This design was run with modified .lib files in place of the original ASAP7 PDK's. Gate delays, capacitances and power were changed (see the excerpt below), so these are not the results of the original ASAP7. The PDK's .lef, .gds and wire RC files are unchanged.

### config.mk
export PLATFORM = asap7
export DESIGN_NAME = coin_acceptor
export DESIGN_NICKNAME = d
export VERILOG_FILES = /design/src/rtl/coin_acceptor.sv
export SDC_FILE = /design/constraint.sdc
export NUM_CORES = 1
export LEC_CHECK = 0
export BC_NLDM_LIB_FILES = /design/modified/asap7sc7p5t_AO_RVT_FF_nldm_211120.lib /design/modified/asap7sc7p5t_INVBUF_RVT_FF_nldm_220122.lib /design/modified/asap7sc7p5t_OA_RVT_FF_nldm_211120.lib /design/modified/asap7sc7p5t_SIMPLE_RVT_FF_nldm_211120.lib /design/modified/asap7sc7p5t_SEQ_RVT_FF_nldm_220123.lib
export BUFFER_PORTS_ARGS = -buffer_cell BUFx2_ASAP7_75t_R
export CAP_MARGIN = 20
export CORE_ASPECT_RATIO = 0.8
export CORE_UTILIZATION = 58
export CORNER = BC
export DETAILED_ROUTE_END_ITERATION = 10
export PLACE_DENSITY = 0.79
export SYNTH_ARGS = -nofsm -noshare
export SYNTH_HDL_FRONTEND = slang
export SYNTH_SLANG_ARGS = --single-unit
### constraint.sdc
# times in ps, capacitances in fF
create_clock -name clock -period 318 [get_ports clock]
set_clock_uncertainty 20 [all_clocks]
set_input_delay 47.7 -clock clock [delete_from_list [all_inputs] [get_ports clock]]
set_output_delay 47.7 -clock clock [all_outputs]
set_load 1 [all_outputs]
### src/rtl/coin_acceptor.sv
// Coin acceptor front end: synchronises and debounces three raw coin sensors
// and turns each stable insertion into exactly one single-cycle output pulse.
// Pulses go out on nickel/dime/quarter for a clean single-sensor coin. A coin
// seen on several sensors, or inserted while the controller is inhibited,
// produces a pulse on reject instead.
module coin_acceptor #(
    parameter int DEBOUNCE_CYCLES = 4
) (
    input  logic clock,
    input  logic reset,
    input  logic coin_n_raw,
    input  logic coin_d_raw,
    input  logic coin_q_raw,
    input  logic inhibit,
    output logic nickel,
    output logic dime,
    output logic quarter,
    output logic reject,
    output logic busy
);

    typedef enum logic [1:0] {
        IDLE,
        DEBOUNCE,
        EMIT,
        WAIT_RELEASE
    } state_t;

    localparam logic [7:0] LAST = 8'(DEBOUNCE_CYCLES - 1);

    // Two-flop synchroniser; sync_p1 is the only sensor view the FSM uses.
    // Bit order is {q, d, n}.
    logic [2:0] sync_p0;
    logic [2:0] sync_p1;

    state_t     state;
    logic [7:0] cnt;
    logic [2:0] snap;

    // True when exactly one sensor is active.
    function automatic logic is_one_hot(input logic [2:0] v);
        return (v == 3'b001) || (v == 3'b010) || (v == 3'b100);
    endfunction

    // Synchronise the asynchronous sensor levels into the clock domain.
    always_ff @(posedge clock) begin
        if (reset) begin
            sync_p0 <= 3'b000;
            sync_p1 <= 3'b000;
        end else begin
            sync_p0 <= {coin_q_raw, coin_d_raw, coin_n_raw};
            sync_p1 <= sync_p0;
        end
    end

    // Debounce FSM with registered pulse outputs and registered busy flag.
    always_ff @(posedge clock) begin
        if (reset) begin
            state   <= IDLE;
            cnt     <= 8'd0;
            snap    <= 3'b000;
            nickel  <= 1'b0;
            dime    <= 1'b0;
            quarter <= 1'b0;
            reject  <= 1'b0;
            busy    <= 1'b0;
        end else begin
            nickel  <= 1'b0;
            dime    <= 1'b0;
            quarter <= 1'b0;
            reject  <= 1'b0;
            case (state)
                IDLE: begin
                    if (sync_p1 != 3'b000) begin
                        snap  <= sync_p1;
                        cnt   <= 8'd1;
                        state <= DEBOUNCE;
                        busy  <= 1'b1;
                    end
                end
                DEBOUNCE: begin
                    if (sync_p1 != snap) begin
                        // Sensor set moved before it settled: drop it and rescan.
                        state <= IDLE;
                        cnt   <= 8'd0;
                        busy  <= 1'b0;
                    end else if (cnt == LAST) begin
                        // Outputs are loaded on the edge entering EMIT so they
                        // are high for exactly the EMIT cycle; inhibit is taken
                        // at that same edge.
                        state <= EMIT;
                        if (inhibit || !is_one_hot(snap)) begin
                            reject <= 1'b1;
                        end else begin
                            nickel  <= snap[0];
                            dime    <= snap[1];
                            quarter <= snap[2];
                        end
                    end else begin
                        cnt <= cnt + 8'd1;
                    end
                end
                EMIT: begin
                    state <= WAIT_RELEASE;
                    cnt   <= 8'd0;
                end
                WAIT_RELEASE: begin
                    // Need DEBOUNCE_CYCLES consecutive quiet samples before
                    // another coin can start, so a held coin pulses once.
                    if (sync_p1 != 3'b000) begin
                        cnt <= 8'd0;
                    end else if (cnt == LAST) begin
                        state <= IDLE;
                        cnt   <= 8'd0;
                        busy  <= 1'b0;
                    end else begin
                        cnt <= cnt + 8'd1;
                    end
                end
                default: begin
                    state <= IDLE;
                    cnt   <= 8'd0;
                    busy  <= 1'b0;
                end
            endcase
        end
    end

endmodule
### asap7_excerpts/config.mk
# Excerpt of asap7/config.mk
# A value set with ?= is a default, which the design's own settings replace.
export DONT_USE_CELLS          = *x1p*_ASAP7* *xp*_ASAP7*
export DONT_USE_CELLS          += SDF* ICG*
export PLACE_DENSITY ?= 0.60
export MIN_ROUTING_LAYER       ?= M2
export MIN_CLK_ROUTING_LAYER   ?= M4
export MAX_ROUTING_LAYER       ?= M7
### asap7_excerpts/tech.lef
# Excerpt of asap7/lef/asap7_tech_1x_201209.lef
LAYER M2
  TYPE ROUTING ;
  DIRECTION HORIZONTAL ;
  WIDTH 0.018 ;
  PITCH 0.045 0.036 ;
END M2
LAYER M3
  TYPE ROUTING ;
  DIRECTION VERTICAL ;
  PITCH 0.036 ;
  WIDTH 0.018 ;
END M3
LAYER M4
  TYPE ROUTING ;
  DIRECTION HORIZONTAL ;
  PITCH 0.048 ;
  WIDTH 0.024 ;
END M4
LAYER M5
  TYPE ROUTING ;
  DIRECTION VERTICAL ;
  PITCH 0.048 ;
  WIDTH 0.024 ;
END M5
LAYER M6
  TYPE ROUTING ;
  DIRECTION HORIZONTAL ;
  PITCH 0.064 ;
  WIDTH 0.032 ;
END M6
LAYER M7
  TYPE ROUTING ;
  DIRECTION VERTICAL ;
  PITCH 0.064 ;
  WIDTH 0.032 ;
  TYPE ROUTING ;
  DIRECTION VERTICAL ;
END M7
# Excerpt of asap7/lef/asap7sc7p5t_28_R_1x_220121a.lef
SITE asap7sc7p5t
  CLASS CORE ;
  SIZE 0.054 BY 0.270 ;
END asap7sc7p5t
### asap7_excerpts/setRC.tcl
# Excerpt of asap7/setRC.tcl
# kohm/um and fF/um, for estimates until the routed wires are extracted.
set_layer_rc -layer M2 -resistance 4.62311E-02 -capacitance 1.84542E-01
set_layer_rc -layer M3 -resistance 3.63251E-02 -capacitance 1.53955E-01
set_layer_rc -layer M4 -resistance 2.03083E-02 -capacitance 1.89434E-01
set_layer_rc -layer M5 -resistance 1.93005E-02 -capacitance 1.71593E-01
set_layer_rc -layer M6 -resistance 1.18619E-02 -capacitance 1.76146E-01
set_layer_rc -layer M7 -resistance 1.25311E-02 -capacitance 1.47030E-01
set_wire_rc -signal -resistance 3.23151E-02 -capacitance 1.73323E-01
set_wire_rc -clock -resistance 5.13971E-02 -capacitance 1.44549E-01
### asap7_excerpts/modified/cells.lib
/* modified .lib: these are not the original PDK's values */
/* Excerpt of the modified library that the flow read. It holds, for a selection of cell families,
   the type with the most total area after synthesis (run 1). Some cells of the worst setup path
   after layout (run 1) are included. Some of that path's arcs have their delay table, with only the
   index points near the path's slews and loads. Where several tables fit an arc's edges, the
   slowest sets its delay; tables that set no delay on this path are left out. Further tables are
   examples, with their first few index points only. Units and nominal conditions, the same in each
   file, are given once. Other cells, attributes and tables are omitted. */
/* /design/modified/asap7sc7p5t_AO_RVT_FF_nldm_211120.lib (modified) */
library (asap7sc7p5t_AO_RVT_FF_nldm_211120) {
  delay_model : table_lookup;
  capacitive_load_unit (1,ff);
  leakage_power_unit : "1pW";
  time_unit : "1ps";
  voltage_unit : "1V";
  nom_voltage : 0.77;
  lu_table_template (delay_template_7x7_x1) {
    variable_1 : input_net_transition;
    variable_2 : total_output_net_capacitance;
  }
  cell (AO21x1_ASAP7_75t_R) {
    area : 0.08748;
    leakage_power () {
      value : 100.879;
    }
    pin (Y) {
      direction : output;
      function : "(A1 * A2) + (B)";
      max_capacitance : 46.08;
      timing () {
        related_pin : "A1";
        timing_sense : positive_unate;
        timing_type : combinational;
        cell_rise (delay_template_7x7_x1) {
          index_1 ("5, 10");
          index_2 ("0.72, 1.44");
          values ( \
            "14.2744, 16.9077", \
            "15.2908, 17.9284" \
          );
        }
      }
    }
    pin (A1) {
      direction : input;
      capacitance : 0.539407;
    }
    pin (A2) {
      direction : input;
      capacitance : 0.551731;
    }
    pin (B) {
      direction : input;
      capacitance : 0.551983;
    }
  }
}
/* /design/modified/asap7sc7p5t_INVBUF_RVT_FF_nldm_220122.lib (modified) */
library (asap7sc7p5t_INVBUF_RVT_FF_nldm_211120) {
  lu_table_template (delay_template_7x7_x1) {
    variable_1 : input_net_transition;
    variable_2 : total_output_net_capacitance;
  }
  cell (BUFx6f_ASAP7_75t_R) {
    area : 0.1458;
    leakage_power () {
      value : 354.865;
    }
    pin (Y) {
      direction : output;
      function : "A";
      max_capacitance : 184.32;
      timing () {
        related_pin : "A";
        timing_sense : positive_unate;
        timing_type : combinational;
        cell_rise (delay_template_7x7_x1) {
          index_1 ("5, 10");
          index_2 ("2.88, 5.76, 11.52");
          values ( \
            "20.0115, 23.0522, 28.3103", \
            "22.8318, 25.8571, 31.0696" \
          );
        }
      }
    }
    pin (A) {
      direction : input;
      capacitance : 1.14652;
    }
  }
  cell (INVx1_ASAP7_75t_R) {
    area : 0.04374;
    leakage_power () {
      value : 42.7272;
    }
    pin (Y) {
      direction : output;
      function : "!A";
      max_capacitance : 46.08;
      timing () {
        related_pin : "A";
        timing_sense : negative_unate;
        timing_type : combinational;
        cell_rise (delay_template_7x7_x1) {
          index_1 ("5, 10, 20");
          index_2 ("0.72, 1.44");
          values ( \
            "5.25102, 7.24765", \
            "6.74533, 8.94786", \
            "8.86007, 11.7857" \
          );
        }
      }
    }
    pin (A) {
      direction : input;
      capacitance : 0.690553;
    }
  }
}
/* /design/modified/asap7sc7p5t_OA_RVT_FF_nldm_211120.lib (modified) */
library (asap7sc7p5t_OA_RVT_FF_nldm_211120) {
  lu_table_template (delay_template_7x7_x1) {
    variable_1 : input_net_transition;
    variable_2 : total_output_net_capacitance;
  }
  power_lut_template (power_template_7x7_x1) {
    variable_1 : input_transition_time;
    variable_2 : total_output_net_capacitance;
  }
  cell (OA211x2_ASAP7_75t_R) {
    area : 0.11664;
    leakage_power () {
      value : 151.621;
    }
    pin (Y) {
      direction : output;
      function : "(A1 * B * C) + (A2 * B * C)";
      max_capacitance : 92.16;
      timing () {
        related_pin : "C";
        timing_sense : positive_unate;
        timing_type : combinational;
        when : "(A1 * A2 * B)";
        cell_fall (delay_template_7x7_x1) {
          index_1 ("10, 20, 40, 80");
          index_2 ("1.44, 2.88, 5.76");
          values ( \
            "38.4186, 42.3283, 48.5288", \
            "42.8147, 46.731, 52.9112", \
            "52.3216, 56.2406, 62.4031", \
            "68.4807, 72.6504, 79.0758" \
          );
        }
      }
      internal_power () {
        related_pin : "C";
        when : "(!A1 * A2 * B)";
        rise_power (power_template_7x7_x1) {
          index_1 ("5, 10");
          index_2 ("1.44, 2.88, 5.76");
          values ( \
            "0.210428, 0.215929, 0.224396", \
            "0.208476, 0.213791, 0.222331" \
          );
        }
      }
    }
    pin (A1) {
      direction : input;
      capacitance : 0.497873;
    }
    pin (A2) {
      direction : input;
      capacitance : 0.524785;
    }
    pin (B) {
      direction : input;
      capacitance : 0.402056;
    }
    pin (C) {
      direction : input;
      capacitance : 0.41148;
    }
  }
}
/* /design/modified/asap7sc7p5t_SIMPLE_RVT_FF_nldm_211120.lib (modified) */
library (asap7sc7p5t_SIMPLE_RVT_FF_nldm_250407) {
  lu_table_template (delay_template_7x7) {
    variable_1 : input_net_transition;
    variable_2 : total_output_net_capacitance;
  }
  power_lut_template (power_template_7x7) {
    variable_1 : input_transition_time;
    variable_2 : total_output_net_capacitance;
  }
  cell (AND2x2_ASAP7_75t_R) {
    area : 0.08748;
    cell_leakage_power : 123.376;
    leakage_power () {
      value : 123.376;
    }
    pin (Y) {
      direction : output;
      function : "(A * B)";
      max_capacitance : 92.16;
      timing () {
        related_pin : "A";
        timing_sense : positive_unate;
        timing_type : combinational;
        cell_rise (delay_template_7x7) {
          index_1 ("5, 10");
          index_2 ("1.44, 2.88, 5.76");
          values ( \
            "14.22, 16.6549, 20.8551", \
            "15.1692, 17.6017, 21.7964" \
          );
        }
      }
      internal_power () {
        related_pin : "B";
        rise_power (power_template_7x7) {
          index_1 ("5, 10, 20");
          index_2 ("1.44, 2.88, 5.76");
          values ( \
            "0.467754, 0.483374, 0.498408", \
            "0.460681, 0.474334, 0.49089", \
            "0.45178, 0.460225, 0.477958" \
          );
        }
      }
    }
    pin (A) {
      direction : input;
      capacitance : 0.531595;
    }
    pin (B) {
      direction : input;
      capacitance : 0.54239;
    }
  }
  cell (NAND2x1_ASAP7_75t_R) {
    area : 0.08748;
    cell_leakage_power : 105.153;
    leakage_power () {
      value : 105.153;
    }
    pin (Y) {
      direction : output;
      function : "(!A) + (!B)";
      max_capacitance : 46.08;
      timing () {
        related_pin : "A";
        timing_sense : negative_unate;
        timing_type : combinational;
        cell_rise (delay_template_7x7) {
          index_1 ("5, 10");
          index_2 ("0.72, 1.44, 2.88");
          values ( \
            "11.1671, 14.0504, 19.655", \
            "13.5273, 16.4278, 22.0706" \
          );
        }
      }
    }
    pin (A) {
      direction : input;
      capacitance : 0.809235;
    }
    pin (B) {
      direction : input;
      capacitance : 0.810412;
    }
  }
  cell (NOR2x1_ASAP7_75t_R) {
    area : 0.08748;
    cell_leakage_power : 47.7078;
    leakage_power () {
      value : 47.7078;
    }
    pin (Y) {
      direction : output;
      function : "(!A * !B)";
      max_capacitance : 46.08;
    }
    pin (A) {
      direction : input;
      capacitance : 0.773502;
    }
    pin (B) {
      direction : input;
      capacitance : 0.783975;
    }
  }
  cell (NOR2x2_ASAP7_75t_R) {
    area : 0.1458;
    pin (Y) {
      direction : output;
      function : "(!A * !B)";
      max_capacitance : 92.16;
      timing () {
        related_pin : "B";
        timing_sense : negative_unate;
        timing_type : combinational;
        cell_rise (delay_template_7x7) {
          index_1 ("10, 20, 40");
          index_2 ("1.44, 2.88, 5.76");
          values ( \
            "7.55515, 9.67531, 13.5381", \
            "9.3501, 12.1585, 16.7054", \
            "11.7587, 15.3993, 21.3514" \
          );
        }
      }
    }
    pin (A) {
      direction : input;
      capacitance : 1.4969;
    }
    pin (B) {
      direction : input;
      capacitance : 1.58087;
    }
  }
  cell (OR3x1_ASAP7_75t_R) {
    area : 0.08748;
    cell_leakage_power : 119.403;
    leakage_power () {
      value : 119.403;
    }
    pin (Y) {
      direction : output;
      function : "(A) + (B) + (C)";
      max_capacitance : 46.08;
    }
    pin (A) {
      direction : input;
      capacitance : 0.568715;
    }
    pin (B) {
      direction : input;
      capacitance : 0.533473;
    }
    pin (C) {
      direction : input;
      capacitance : 0.562253;
    }
  }
  cell (OR5x2_ASAP7_75t_R) {
    area : 0.13122;
    pin (Y) {
      direction : output;
      function : "(A) + (B) + (C) + (D) + (E)";
      max_capacitance : 92.16;
      timing () {
        related_pin : "D";
        timing_sense : positive_unate;
        timing_type : combinational;
        cell_fall (delay_template_7x7) {
          index_1 ("10, 20, 40");
          index_2 ("1.44, 2.88, 5.76, 11.52");
          values ( \
            "38.039, 41.5181, 47.0674, 56.0316", \
            "39.6398, 43.1122, 48.6659, 57.6308", \
            "42.4853, 45.9463, 51.4985, 60.4678" \
          );
        }
      }
    }
    pin (A) {
      direction : input;
      capacitance : 0.493519;
    }
    pin (B) {
      direction : input;
      capacitance : 0.454612;
    }
    pin (C) {
      direction : input;
      capacitance : 0.452882;
    }
    pin (D) {
      direction : input;
      capacitance : 0.452774;
    }
    pin (E) {
      direction : input;
      capacitance : 0.489291;
    }
  }
  cell (XNOR2x2_ASAP7_75t_R) {
    area : 0.16038;
    cell_leakage_power : 166.714;
    leakage_power () {
      value : 166.714;
    }
    pin (Y) {
      direction : output;
      function : "(A * B) + (!A * !B)";
      max_capacitance : 92.16;
    }
    pin (A) {
      direction : input;
      capacitance : 0.779213;
    }
    pin (B) {
      direction : input;
      capacitance : 0.730325;
    }
  }
  cell (XOR2x1_ASAP7_75t_R) {
    area : 0.17496;
    pin (Y) {
      direction : output;
      function : "(A * !B) + (!A * B)";
      max_capacitance : 46.08;
      timing () {
        related_pin : "A";
        timing_sense : positive_unate;
        timing_type : combinational;
        when : "!B";
        cell_fall (delay_template_7x7) {
          index_1 ("40, 80, 160");
          index_2 ("0.72, 1.44");
          values ( \
            "31.899, 33.9619", \
            "39.1999, 41.4171", \
            "50.4502, 52.7727" \
          );
        }
      }
    }
    pin (A) {
      direction : input;
      capacitance : 1.22432;
    }
    pin (B) {
      direction : input;
      capacitance : 1.22178;
    }
  }
}
/* /design/modified/asap7sc7p5t_SEQ_RVT_FF_nldm_220123.lib (modified) */
library (asap7sc7p5t_SEQ_RVT_FF_nldm_220123) {
  lu_table_template (delay_template_7x7) {
    variable_1 : input_net_transition;
    variable_2 : total_output_net_capacitance;
  }
  power_lut_template (passive_power_template_7x1) {
    variable_1 : input_transition_time;
  }
  cell (DFFHQNx1_ASAP7_75t_R) {
    area : 0.2916;
    leakage_power () {
      value : 232.075;
    }
    pin (QN) {
      direction : output;
      function : "IQN";
      max_capacitance : 46.08;
      timing () {
        related_pin : "CLK";
        timing_sense : non_unate;
        timing_type : rising_edge;
        cell_fall (delay_template_7x7) {
          index_1 ("40, 80");
          index_2 ("5.76, 11.52");
          values ( \
            "55.6572, 69.7008", \
            "60.5768, 74.6051" \
          );
        }
      }
    }
    pin (CLK) {
      direction : input;
      capacitance : 0.433268;
      internal_power () {
        when : "(!D * !QN)";
        fall_power (passive_power_template_7x1) {
          index_1 ("5, 10, 20");
          values ( \
            "0.627747, 0.62268, 0.61817" \
          );
        }
      }
    }
    pin (D) {
      direction : input;
      capacitance : 0.51572;
    }
    ff (IQN,IQNN) {
      clocked_on : "CLK";
      next_state : "!D";
    }
  }
}
(results with the modified .lib)
; Yosys cells after proc, flatten, opt, wreduce, memory -nomap -nowiden
; Cells that the tools add are included.
[classes]
add_sub_neg = 1
n_eq_ne = 14
mux = 18
n_bitwise = 2
n_reduce_logical = 13
[ops]
columns = op, count
row1 = 2-to-1 mux 8 bit, 5
row2 = one-hot mux 8 bit (4 select lines), 1
row3 = 2-to-1 mux 2 bit, 5
row4 = adder 8 x 1 -> 8 bit (second input constant), 1
row5 = == test 8 x 2 -> 1 bit (second input constant), 1
row6 = != test 2 bit (second input constant), 4
row7 = one-hot mux 2 bit (4 select lines), 1
row8 = != test 3 bit (second input constant), 2
row9 = nonzero test 3 bit, 2
row10 = 2-to-1 mux 1 bit, 5
row11 = AND reduction 5 bit, 1
row12 = OR reduction 5 bit, 1
row13 = == test 2 bit (second input constant), 2
row14 = AND reduction 2 bit, 2
row15 = AND reduction 4 bit, 1
row16 = OR reduction 4 bit, 1
row17 = == test 3 x 1 -> 1 bit (second input constant), 1
row18 = == test 3 x 2 -> 1 bit (second input constant), 1
row19 = == test 3 bit (second input constant), 1
row20 = logical OR 1 bit, 3
row21 = != test 3 bit, 1
row22 = one-hot mux 1 bit (3 select lines), 1
row23 = == test 2 x 1 -> 1 bit (second input constant), 1
row24 = logical NOT 2 bit, 1
row25 = other kinds (2), 3
[word_totals]
ff_bits = 24
input_bits = 6
output_inout_bits = 5
elab_cells = 58

; Longest topological paths before layout
; Gate-level depths: netlist (run 1).
[depth]
ltp_word = 6
ltp_mapped = 6
depth_no_buf = 5

; Worst setup path after synthesis (run 1)
; No wires, ideal clock.
[synth_timing]
path_type = register -> register
startpoint = register snap[2]
endpoint = register cnt[1]
setup_time_ps = 14.7
arrival_ps = 211.7
t_required_ps = 283.3
path_slack_ps = 71.6
path_stages_with_launch = 7
path_buffers = 1
period_less_slack_ps = 246.4
path_cell_list = DFFHQNx1 -> BUFx6f -> XOR2x1 -> OR5x2 -> OA211x2 -> NOR2x2 -> OA211x2
[synth_via]
elab_chain_cells = 3
word_cells_on_any_way = 5
cone_classes = eq/ne (2) / mux (2) / reduce/logical (1)
[synth_rtl]
columns = element, line
row1 = "start, declared", 38  ; logic [2:0] snap;
row2 = "start signal, assigned", 75  ; snap <= sync_p1;
row3 = != test 3 bit *, 82  ; if (sync_p1 != snap) begin
row4 = 2-to-1 mux 8 bit or != test 3 bit (tied branches), --
row5 = one-hot mux 8 bit (4 select lines) or AND reduction 2 bit (tied branches), --
row6 = "end signal, assigned", 100  ; cnt <= cnt + 8'd1;
row7 = "end signal, assigned", 117  ; cnt <= cnt + 8'd1;
row8 = "end, declared", 37  ; logic [7:0] cnt;
; Every way passes the cells marked *; elsewhere a longest branch is shown, timed or not.
; A chain may end at the register's enable or synchronous reset.

; Worst setup path in the final report (run 1)
[layout_timing]
startpoint = register snap[0]
endpoint = register cnt[1]
; The elaborated chain is that of the path after synthesis.

; Use of the excerpt's cells after synthesis (run 1)
[synth_cells_by_type]
columns = lib_cell, count, area_um2
row1 = DFFHQNx1, 24, 6.998
row2 = OA211x2, 7, 0.816
row3 = AND2x2, 9, 0.787
row4 = NAND2x1, 8, 0.700
row5 = XNOR2x2, 4, 0.642
row6 = NOR2x1, 7, 0.612
row7 = OR3x1, 7, 0.612
row8 = BUFx6f, 4, 0.583
row9 = INVx1, 13, 0.569
row10 = AO21x1, 5, 0.437
row11 = XOR2x1, 2, 0.350
row12 = NOR2x2, 1, 0.146
row13 = OR5x2, 1, 0.131
row14 = other types (14), 33, 3.645
row15 = total, 125, 17.029

; Worst setup path after layout (run 1), arc by arc
; With extracted wires. A load is pins plus wire; the timer also models wire resistance, so a delay can differ from the table's value at that load.
[layout_launch]
path_type = register -> register
launch_clk_at_ps = 62.8
[layout_path_arcs]
columns = lib_cell, pins, edge_in_out, input_wire_delay_ps, input_slew_ps, fanout, output_load_fF, cell_delay_ps
row1 = DFFHQNx1, CLK->QN, rise->fall, 0.0, 44.7, 7, 6.63, 58.0
row2 = XOR2x1, A->Y, fall->fall, 0.9, 41.8, 1, 0.56, 31.8
row3 = OR5x2, D->Y, fall->fall, 0.0, 19.3, 6, 4.02, 45.0
row4 = OA211x2, C->Y, fall->fall, 0.4, 21.1, 2, 2.45, 45.9
row5 = NOR2x2, B->Y, fall->rise, 0.4, 18.7, 6, 3.98, 13.4
row6 = OA211x2, B->Y, rise->rise, 0.5, 21.9, 1, 0.55, 29.0
[layout_path_end]
arrival_ps = 288.1
t_required_ps = 352.2
path_slack_ps = 64.1

(results with the modified .lib)
==> results of run 1 <==
## where the power goes
group | leakage (nW) | total, mW | internal [mW] | switching, mW
clock network | 0.242 | 0.0485 | 0.0179 | 0.0305
registers | 6.03 | 0.108 | 0.102 | 0.00589
logic | 9.31 | 0.0362 | 0.0209 | 0.0153
total | 15.6 | 0.193 | 0.141 | 0.0517
## per-layer routing
layer | global-route usage (%) | up-vias
M1 | - | 452
M2 | 13.5 | 551
M3 | 9.82 | 64
M4 | 2.93 | 5
M5 | 0.698 | 0
M6 | 0 | 0
M7 | 0 | -
## logic make-up (layout without fill, tap and decap cells)
group / after synthesis / after routing / share of synthesized area, %
buffers and inverters: 19 / 32 / 7.88
XOR/XNOR: 7 / 7 / 6.76
AND/OR/NAND/NOR: 53 / 53 / 29.5
flip-flops: 24 / 24 / 41.1
AO/OA/AOI/OAI: 22 / 22 / 14.7
## path summary, 6_finish.rpt
kind	slack, ps	depth (start not counted)	endpoint
setup / recovery	64	5	cnt[1]
hold / removal	3	3	sync_p0[1]
setup reg to reg	64	5	cnt[1]
hold reg to reg	13	1	sync_p1[2]
## through the flow
step	setup slack (ps)	hold slack (ps)	instance area [um^2]	util, %
global route	59.6	0.276	18.6	67.7
finish	64.1	3.46	18.6	67.7
floorplan	71.6	9.92	17.0	-
global placement	74.1	10.3	18.0	65.3
CTS	65.2	2.50	18.6	67.7
detailed placement	69.8	10.6	18.0	65.3
## cell usage after synthesis
cell type,number
XNOR2x2,4
AND5x1,5
AO21x1,5
OA211x2,7
NOR2x2,1
XOR2x1,2
AND4x1,2
OR4x1,3
OAI21x1,3
OR5x2,1
AOI211x1,1
DFFHQNx1,24
INVx1,13
BUFx6f,4
AND2x2,9
BUFx2,1
OA21x2,2
NAND3x1,1
OAI22x1,2
OR3x1,7
BUFx4f,1
OR2x2,2
AND3x1,7
XOR2x2,1
NAND2x1,8
NOR2x1,7
AOI21x1,2
## tightest hold or removal path: stages
cell	delay (ps)
BUFx2	18
BUFx2	23
AND2x2	13
## flip-flops by register name, indices dropped and copies added, names as in the netlist
| name | count |
|---|---|
| nickel | 1 |
| snap | 3 |
| reject | 1 |
| state | 2 |
| cnt | 8 |
| quarter | 1 |
| sync_p0 | 3 |
| dime | 1 |
| sync_p1 | 3 |
| busy | 1 |
## repair_timing
item / CTS / global route
hold endpoints to repair: 12 / 0
setup buffers: 0 / 0
hold buffers: 5 / 0
## layout make-up
class / count / share of cell area (%)
Multi-Input combinational cell: 82 / 46.6
Sequential cell: 24 / 37.6
Timing Repair Buffer: 15 / 5.87
Tap cell: 34 / 5.32
Inverter: 13 / 3.05
Clock buffer: 3 / 1.17
Clock inverter: 1 / 0.391
==> metrics.yaml, run 1 <==
synth-seq-area-share_pct: 41.1
cts_tree: "done"
drv_cap: 0
worstPathCellList: "XOR2x1 -> OR5x2 -> OA211x2 -> NOR2x2 -> OA211x2"
ctsRootBufferMaster: "BUFx2"
grt_pass1_vias: 943
rows: 17
nets: 145
die_w_um: 8.06
arrival_ps: 288
min_period_ps: 254
cp-startpoint: "snap[0]"
fp.dieArea_um2: 55.2
required_ps: 352
routed_via_density: 6.23
ys_ff_latch: 24
fmax_mhz: 3940
syn_to_final_growth_pct: 9.42
postRouteAntennaNets: 0
finalWirelength_um: 234
hold_start: "coin_d_raw"
setup_violations: 0
multi_input_area_um2: 8.69
ios: 11
yosysTopAreaCellShare_pct: 41.1
die_h_um: 6.85
vias: 1072
p_total_mw: 0.193
seqCellArea_um2: 7.00
slowest_delay_ps: 58
path_buf_inv: 0
dpl.hpwl_um: 180
clock_sinks: 24
mostFrequentLayoutCells: "DFFHQNx1, BUFx2, INVx1, AND2x2, NAND2x1"
netlist_area_um2: 17.0
top_layer: "M5"
slew_violations: 0
avgSynthCellArea_um2: 0.136
critPathTopFamily: "compound AO/OA/AOI/OAI gates"
synth_top_area_cell: "DFFHQNx1"
period_share_pct: 79.8
wl_per_cell_um: 1.36
synthCells: 125
cts_max_level: 1
yosysWarnings: 1
antenna_cells: 0
rr_startpoint: "snap[0]"
dp_cells: 163
grtUsageTotal_pct: 5.50
start_util_pct: 61.9
vdd_drop_max_mv: 2.53
ys_top_cells_by_area: "DFFHQNx1, OA211x2, AND2x2"
cp-start-kind: "flip-flop"
maxSlewHeadroom_pct: 82.5
clock_path_buffers: 2
clk_latency_ps: 65
dr_wl_m4_um: 26
gp_congestion: 0.485
io_buffers: 10
hold_class: "input port to flip-flop"
gr-total-overflow: 0
worst-path-max-fanout: 7
tns_ps: 0
syn_nets: 131
outcome: "finished, final reports clean"
path_class: "flip-flop to flip-flop"
coreArea_um2: 27.5
final_cells: 172
fillers: 136
cpMostUsedCell: "OA211x2"
cts_made_buffers: 3
leakage_nw: 15.6
grt_pass1_wl_um: 404
hold_viol: 0
layout-drive-gt1-share_pct: 33.3
endpoint_kind: "flip-flop"
pwr_density_cell_nw_per_um2: 10400
wl_m2_um: 98
clk_pin_slew_worst_paths_ps: 45
post_cts_resized: 0
grt_max_degree: 15
tightest_slew_ps: 56.0
layout_commonest_cell: "DFFHQNx1"
rsz0062_at_grt: "no"
crit_slowest_cell: "DFFHQNx1"
drc: 0
synth_cell_types: 27
drt-initial-drc-count: 42
m3_length_um: 108
firstDrtPassIters: 2
Note: power is estimated with default switching activity, not from simulation.
==> run 2: changes to the inputs <==
- CORE_UTILIZATION: 58 -> 52
- PLACE_DENSITY: 0.79 -> 0.75
- clock period: 318 -> 211 ps (I/O delays scaled with it)
(results with the modified .lib)
==> metrics.yaml, run 2 (synthesis gave the netlist of run 1 again) <==
dr_wl_m4_um: 24
arrival_ps: 271
hold_viol: 0
ctsRootBufferMaster: "BUFx2"
firstDrtPassIters: 2
coreArea_um2: 31.0
rr_worst_depth: 5
gr-total-overflow: 0
m3_length_um: 126
hold_class: "input port to flip-flop"
grt_pass1_vias: 1092
layout_commonest_cell: "BUFx2"
tightest_slew_ps: 48.3
outcome: "finished, violations left"
grt_pass1_wl_um: 454
r2r_slack_ps: -25
endpoint_kind: "flip-flop"
dpl.hpwl_um: 199
drv_cap: 0
fp.dieArea_um2: 59.8
gp_congestion: 0.480
maxSlewHeadroom_pct: 84.9
drt-initial-drc-count: 29
setup_violations: 11
min_period_ps: 236
finalWirelength_um: 268
vdd_drop_max_mv: 3.85
required_ps: 245
die_w_um: 8.40
clock_sinks: 24
vias: 1199
clk_latency_ps: 65
rsz0062_at_grt: "yes"
clk_pin_slew_worst_paths_ps: 48
layout-drive-gt1-share_pct: 45.5
endpoint: "cnt[1]"
fmax_mhz: 4230
dpl_worst_slack_ps: -21.4
reg2reg_to: "cnt[1]"
io_buffers: 10
cts_tree: "done"
ios: 11
antenna_cells: 0
mostFrequentLayoutCells: "BUFx2, DFFHQNx1, BUFx3, INVx1"
die_h_um: 7.12
postRouteAntennaNets: 0
largest_reg_flops: 8
cts_made_buffers: 3
leakage_nw: 20.0
rows: 18
grtUsageTotal_pct: 6.10
grt_max_degree: 15
period_share_pct: 112
slew_violations: 0
whs_ps: 8.18
pwr_density_cell_nw_per_um2: 14700
routed_via_density: 5.97
worst_slack_ps: -25.4
violations: "negative setup slack"
worst-path-max-fanout: 6
cp-startpoint: "sync_p1[0]"
cp-start-kind: "flip-flop"
cts_max_level: 1
wl_per_cell_um: 1.33
rr_startpoint: "sync_p1[0]"
start_util_pct: 55.0
nets: 172
wl_m2_um: 114
syn_to_final_growth_pct: 24.3
clock_path_buffers: 2
drc: 0
largest_register: "cnt"
path_class: "flip-flop to flip-flop"
run 2: area by class of cell:
| type | count | area, um^2 |
|---|---|---|
| inverters | 13 | 0.569 |
| well taps | 36 | 1.05 |
| clock inverters | 1 | 0.0729 |
| repair buffers | 42 | 3.48 |
| flip-flops and latches | 24 | 7.01 |
| fillers | 164 | 9.80 |
| multi-input cells | 82 | 8.76 |
| clock buffers | 3 | 0.219 |
run 2: critical path: stages, from the launching register on:
cell and delay, ps:
DFFHQNx2 54, XOR2x1 29, OR5x2 40, OA211x2 40
NOR2x2 13, OA211x2 28
run 2: report_power, final:
part           total (mW)  internal (mW)  switching (mW)  leakage (nW)
Combinational      0.0765         0.0477          0.0288          13.6
Clock              0.0746         0.0271          0.0476         0.242
Sequential          0.161          0.155         0.00594          6.10
Total               0.312          0.229          0.0824          20.0
run 2: repair_timing:
action / 4_1_cts / 5_1_grt
setup endpoints to repair: 12 / 15
setup buffers: 3 / 0
hold buffers: 10 / 1
pin swaps: 3 / 0
hold endpoints to repair: 15 / 3
gates resized for setup: 2 / 1
run 2: per-stage QoR:
stage / TNS (ps) / util, % / cell area [um^2] / total power [mW] / std cells
after floorplan: -187 / - / 17.0 / 0.217 / 125
after global placement: -127 / 63.7 / 19.7 / 0.233 / 183
after detailed placement: -143 / 63.7 / 19.7 / 0.234 / 183
after CTS: -168 / 67.9 / 21.0 / 0.312 / 200
after global routing: -245 / 68.4 / 21.2 / 0.321 / 201
final: -192 / 68.4 / 21.2 / 0.312 / 201
run 2: how the worst min path moves through the flow:
| stage | cells after the start | end | start |
|---|---|---|---|
| 3_3_place_gp | 1 | sync_p1[2] | sync_p0[2] |
| 6_report | 4 | sync_p0[1] | coin_d_raw |
| 3_5_place_dp | 1 | sync_p1[1] | sync_p0[1] |
| 4_1_cts | 4 | dime | inhibit |
| 5_1_grt | 4 | sync_p0[1] | coin_d_raw |
| 2_1_floorplan | 1 | sync_p1[0] | sync_p0[0] |
run 2: layer usage:
layer / GRT usage (%) / share of wire [%] / vias to the layer above
M1: - / - / 508
M2: 13.9 / 43 / 623
M3: 11.6 / 47 / 63
M4: 2.86 / 9.0 / 5
M5: 1.41 / 1.1 / 0
M6: 0 / 0 / 0
M7: 0 / 0 / -
==> run 3: changes to the inputs <==
- CELL_PAD_IN_SITES_DETAIL_PLACEMENT: default -> 1
- CELL_PAD_IN_SITES_GLOBAL_PLACEMENT: default -> 2
- CORE_UTILIZATION: 52 -> 35
- PLACE_DENSITY: 0.75 -> default
- PLACE_DENSITY_LB_ADDON: default -> 0.1
- TNS_END_PERCENT: default -> 5
(results with the modified .lib)
==> metrics.yaml, run 3 (synthesis gave the netlist of run 1 again) <==
dpl.hpwl_um: 233
pwr-share-seq_pct: 51.0
pwr_density_cell_nw_per_um2: 14300
io_buffers: 10
p_switching_mw: 0.0859
die_h_um: 8.24
gp_congestion: 0.492
layout_commonest_cell: "BUFx2"
clk_latency_ps: 66
grt_pass1_vias: 1126
grtUsageTotal_pct: 4.75
slowest_delay_ps: 53
worstPathCellList: "XOR2x1 -> OR5x2 -> OA211x2 -> NOR2x2 -> OA211x2"
dr_wl_m4_um: 14
start_util_pct: 37.1
violations: "negative setup slack"
path_class: "flip-flop to flip-flop"
drc: 0
postRouteAntennaNets: 0
placed_area_um2: 20.1
finalWirelength_um: 297
hold_end: "reject"
wl_per_cell_um: 1.41
gr-total-overflow: 0
clock_path_buffers: 2
drt-initial-drc-count: 15
rr_startpoint: "sync_p1[0]"
slew_violations: 0
ios: 11
cts_tree: "done"
dpl_worst_slack_ps: -23.8
vias: 1159
fmax_mhz: 4220
required_ps: 247
wl_m2_um: 146
min_period_ps: 237
crit_slowest_cell: "DFFHQNx2"
rr_worst_depth: 5
p_int_mw: 0.228
p_total_mw: 0.314
leakage_nw: 20.8
mostFrequentLayoutCells: "BUFx2, DFFHQNx1, BUFx3, INVx1"
largest_reg_flops: 8
combPwrFrac_pct: 24.4
fp.dieArea_um2: 80.7
vdd_drop_max_mv: 4.26
clock_sinks: 24
nets: 173
grt_max_degree: 15
sw_frac_of_total_pct: 27.3
cp-start-kind: "flip-flop"
firstDrtPassIters: 3
cts_max_level: 1
ctsRootBufferMaster: "BUFx2"
rsz0062_at_grt: "yes"
period_share_pct: 112
stdcell_area_um2: 22.0
arrival_ps: 273
hold_start: "inhibit"
clockPowerShare_pct: 24.6
path_buf_inv: 0
drv_cap: 0
hold_class: "input port to flip-flop"
maxSlewHeadroom_pct: 84.1
tightest_slew_ps: 50.9
largest_register: "cnt"
clk_pin_slew_worst_paths_ps: 51
antenna_cells: 0
cpMostUsedCell: "OA211x2"
worst_slack_ps: -26.2
reg2reg_to: "cnt[2]"
die_w_um: 9.80
hold_viol: 0
routed_via_density: 5.52
worst-path-max-fanout: 6
tns_ps: -175
coreArea_um2: 45.9
setup_violations: 13
layout-drive-gt1-share_pct: 47.0
whs_ps: 4.00
m3_length_um: 133
syn_to_final_growth_pct: 28.9
r2r_slack_ps: -26
rows: 22
grt_pass1_wl_um: 490
outcome: "finished, violations left"
critPathTopFamily: "compound AO/OA/AOI/OAI gates"
hold_depth: 3
cts_made_buffers: 3
endpoint_kind: "flip-flop"
-- run 3: cell types whose count changed in the layout (fill, tap and decap cells not counted), sizes merged --
cell / before / now
BUF: 45 / 46
-- run 3: per-layer routing --
layer  share of wire, %  global-route usage, %
M5                  1.0                  0.912
M6                    0                      0
M7                    0                      0
M4                  4.7                   2.24
M2                   49                   11.1
M3                   45                   8.86
-- run 3: cell type report --
class	count	area, um^2
well taps	44	1.28
fillers	294	23.9
clock buffers	3	0.219
inverters	13	0.569
repair buffers	43	3.69
clock inverters	1	0.0729
multi-input cells	82	9.11
flip-flops and latches	24	7.01
-- run 3: how the worst max path moves through the flow --
| stage | cells after the start | slack (ps) | endpoint | from |
|---|---|---|---|---|
| finish | 5 | -26 | cnt[2] | sync_p1[0] |
| global route | 5 | -32 | cnt[2] | sync_p1[0] |
| CTS | 5 | -26 | cnt[2] | sync_p1[0] |
| detailed placement | 5 | -24 | cnt[1] | sync_p1[0] |
| global placement | 5 | -21 | cnt[1] | sync_p1[0] |
| floorplan | 6 | -33 | cnt[1] | snap[0] |
-- run 3: metrics by stage --
step / utilization (%) / cells
final: 47.9 / 210
after global routing: 47.9 / 210
after CTS: 47.4 / 210
after detailed placement: 43.8 / 193
after global placement: 43.8 / 193
after floorplan: - / 125
-- run 3: power groups by stage --
stage | Clock [mW] | Combinational (mW) | Sequential, mW
after detailed placement | 0 | 0.0672 | 0.165
after CTS | 0.0800 | 0.0756 | 0.161
after floorplan | 0 | 0.0518 | 0.165
after global routing | 0.0823 | 0.0799 | 0.161
final | 0.0773 | 0.0765 | 0.160
after global placement | 0 | 0.0668 | 0.165
-- run 3: repair_timing --
action | in CTS | in global routing
hold buffers | 11 | 0
resized for setup | 4 | 3
endpoints found under the hold margin | 15 | 0
endpoints found under the setup margin | 15 | 15
pin swaps | 5 | 2
setup buffers | 2 | 0
-- run 3: worst min-delay path: cells and delay by family --
| kind | cells | cell delay [ps] |
|---|---|---|
| AOI/OAI and AO/OA | 1 | 29 |
| buffers and inverters | 2 | 43 |
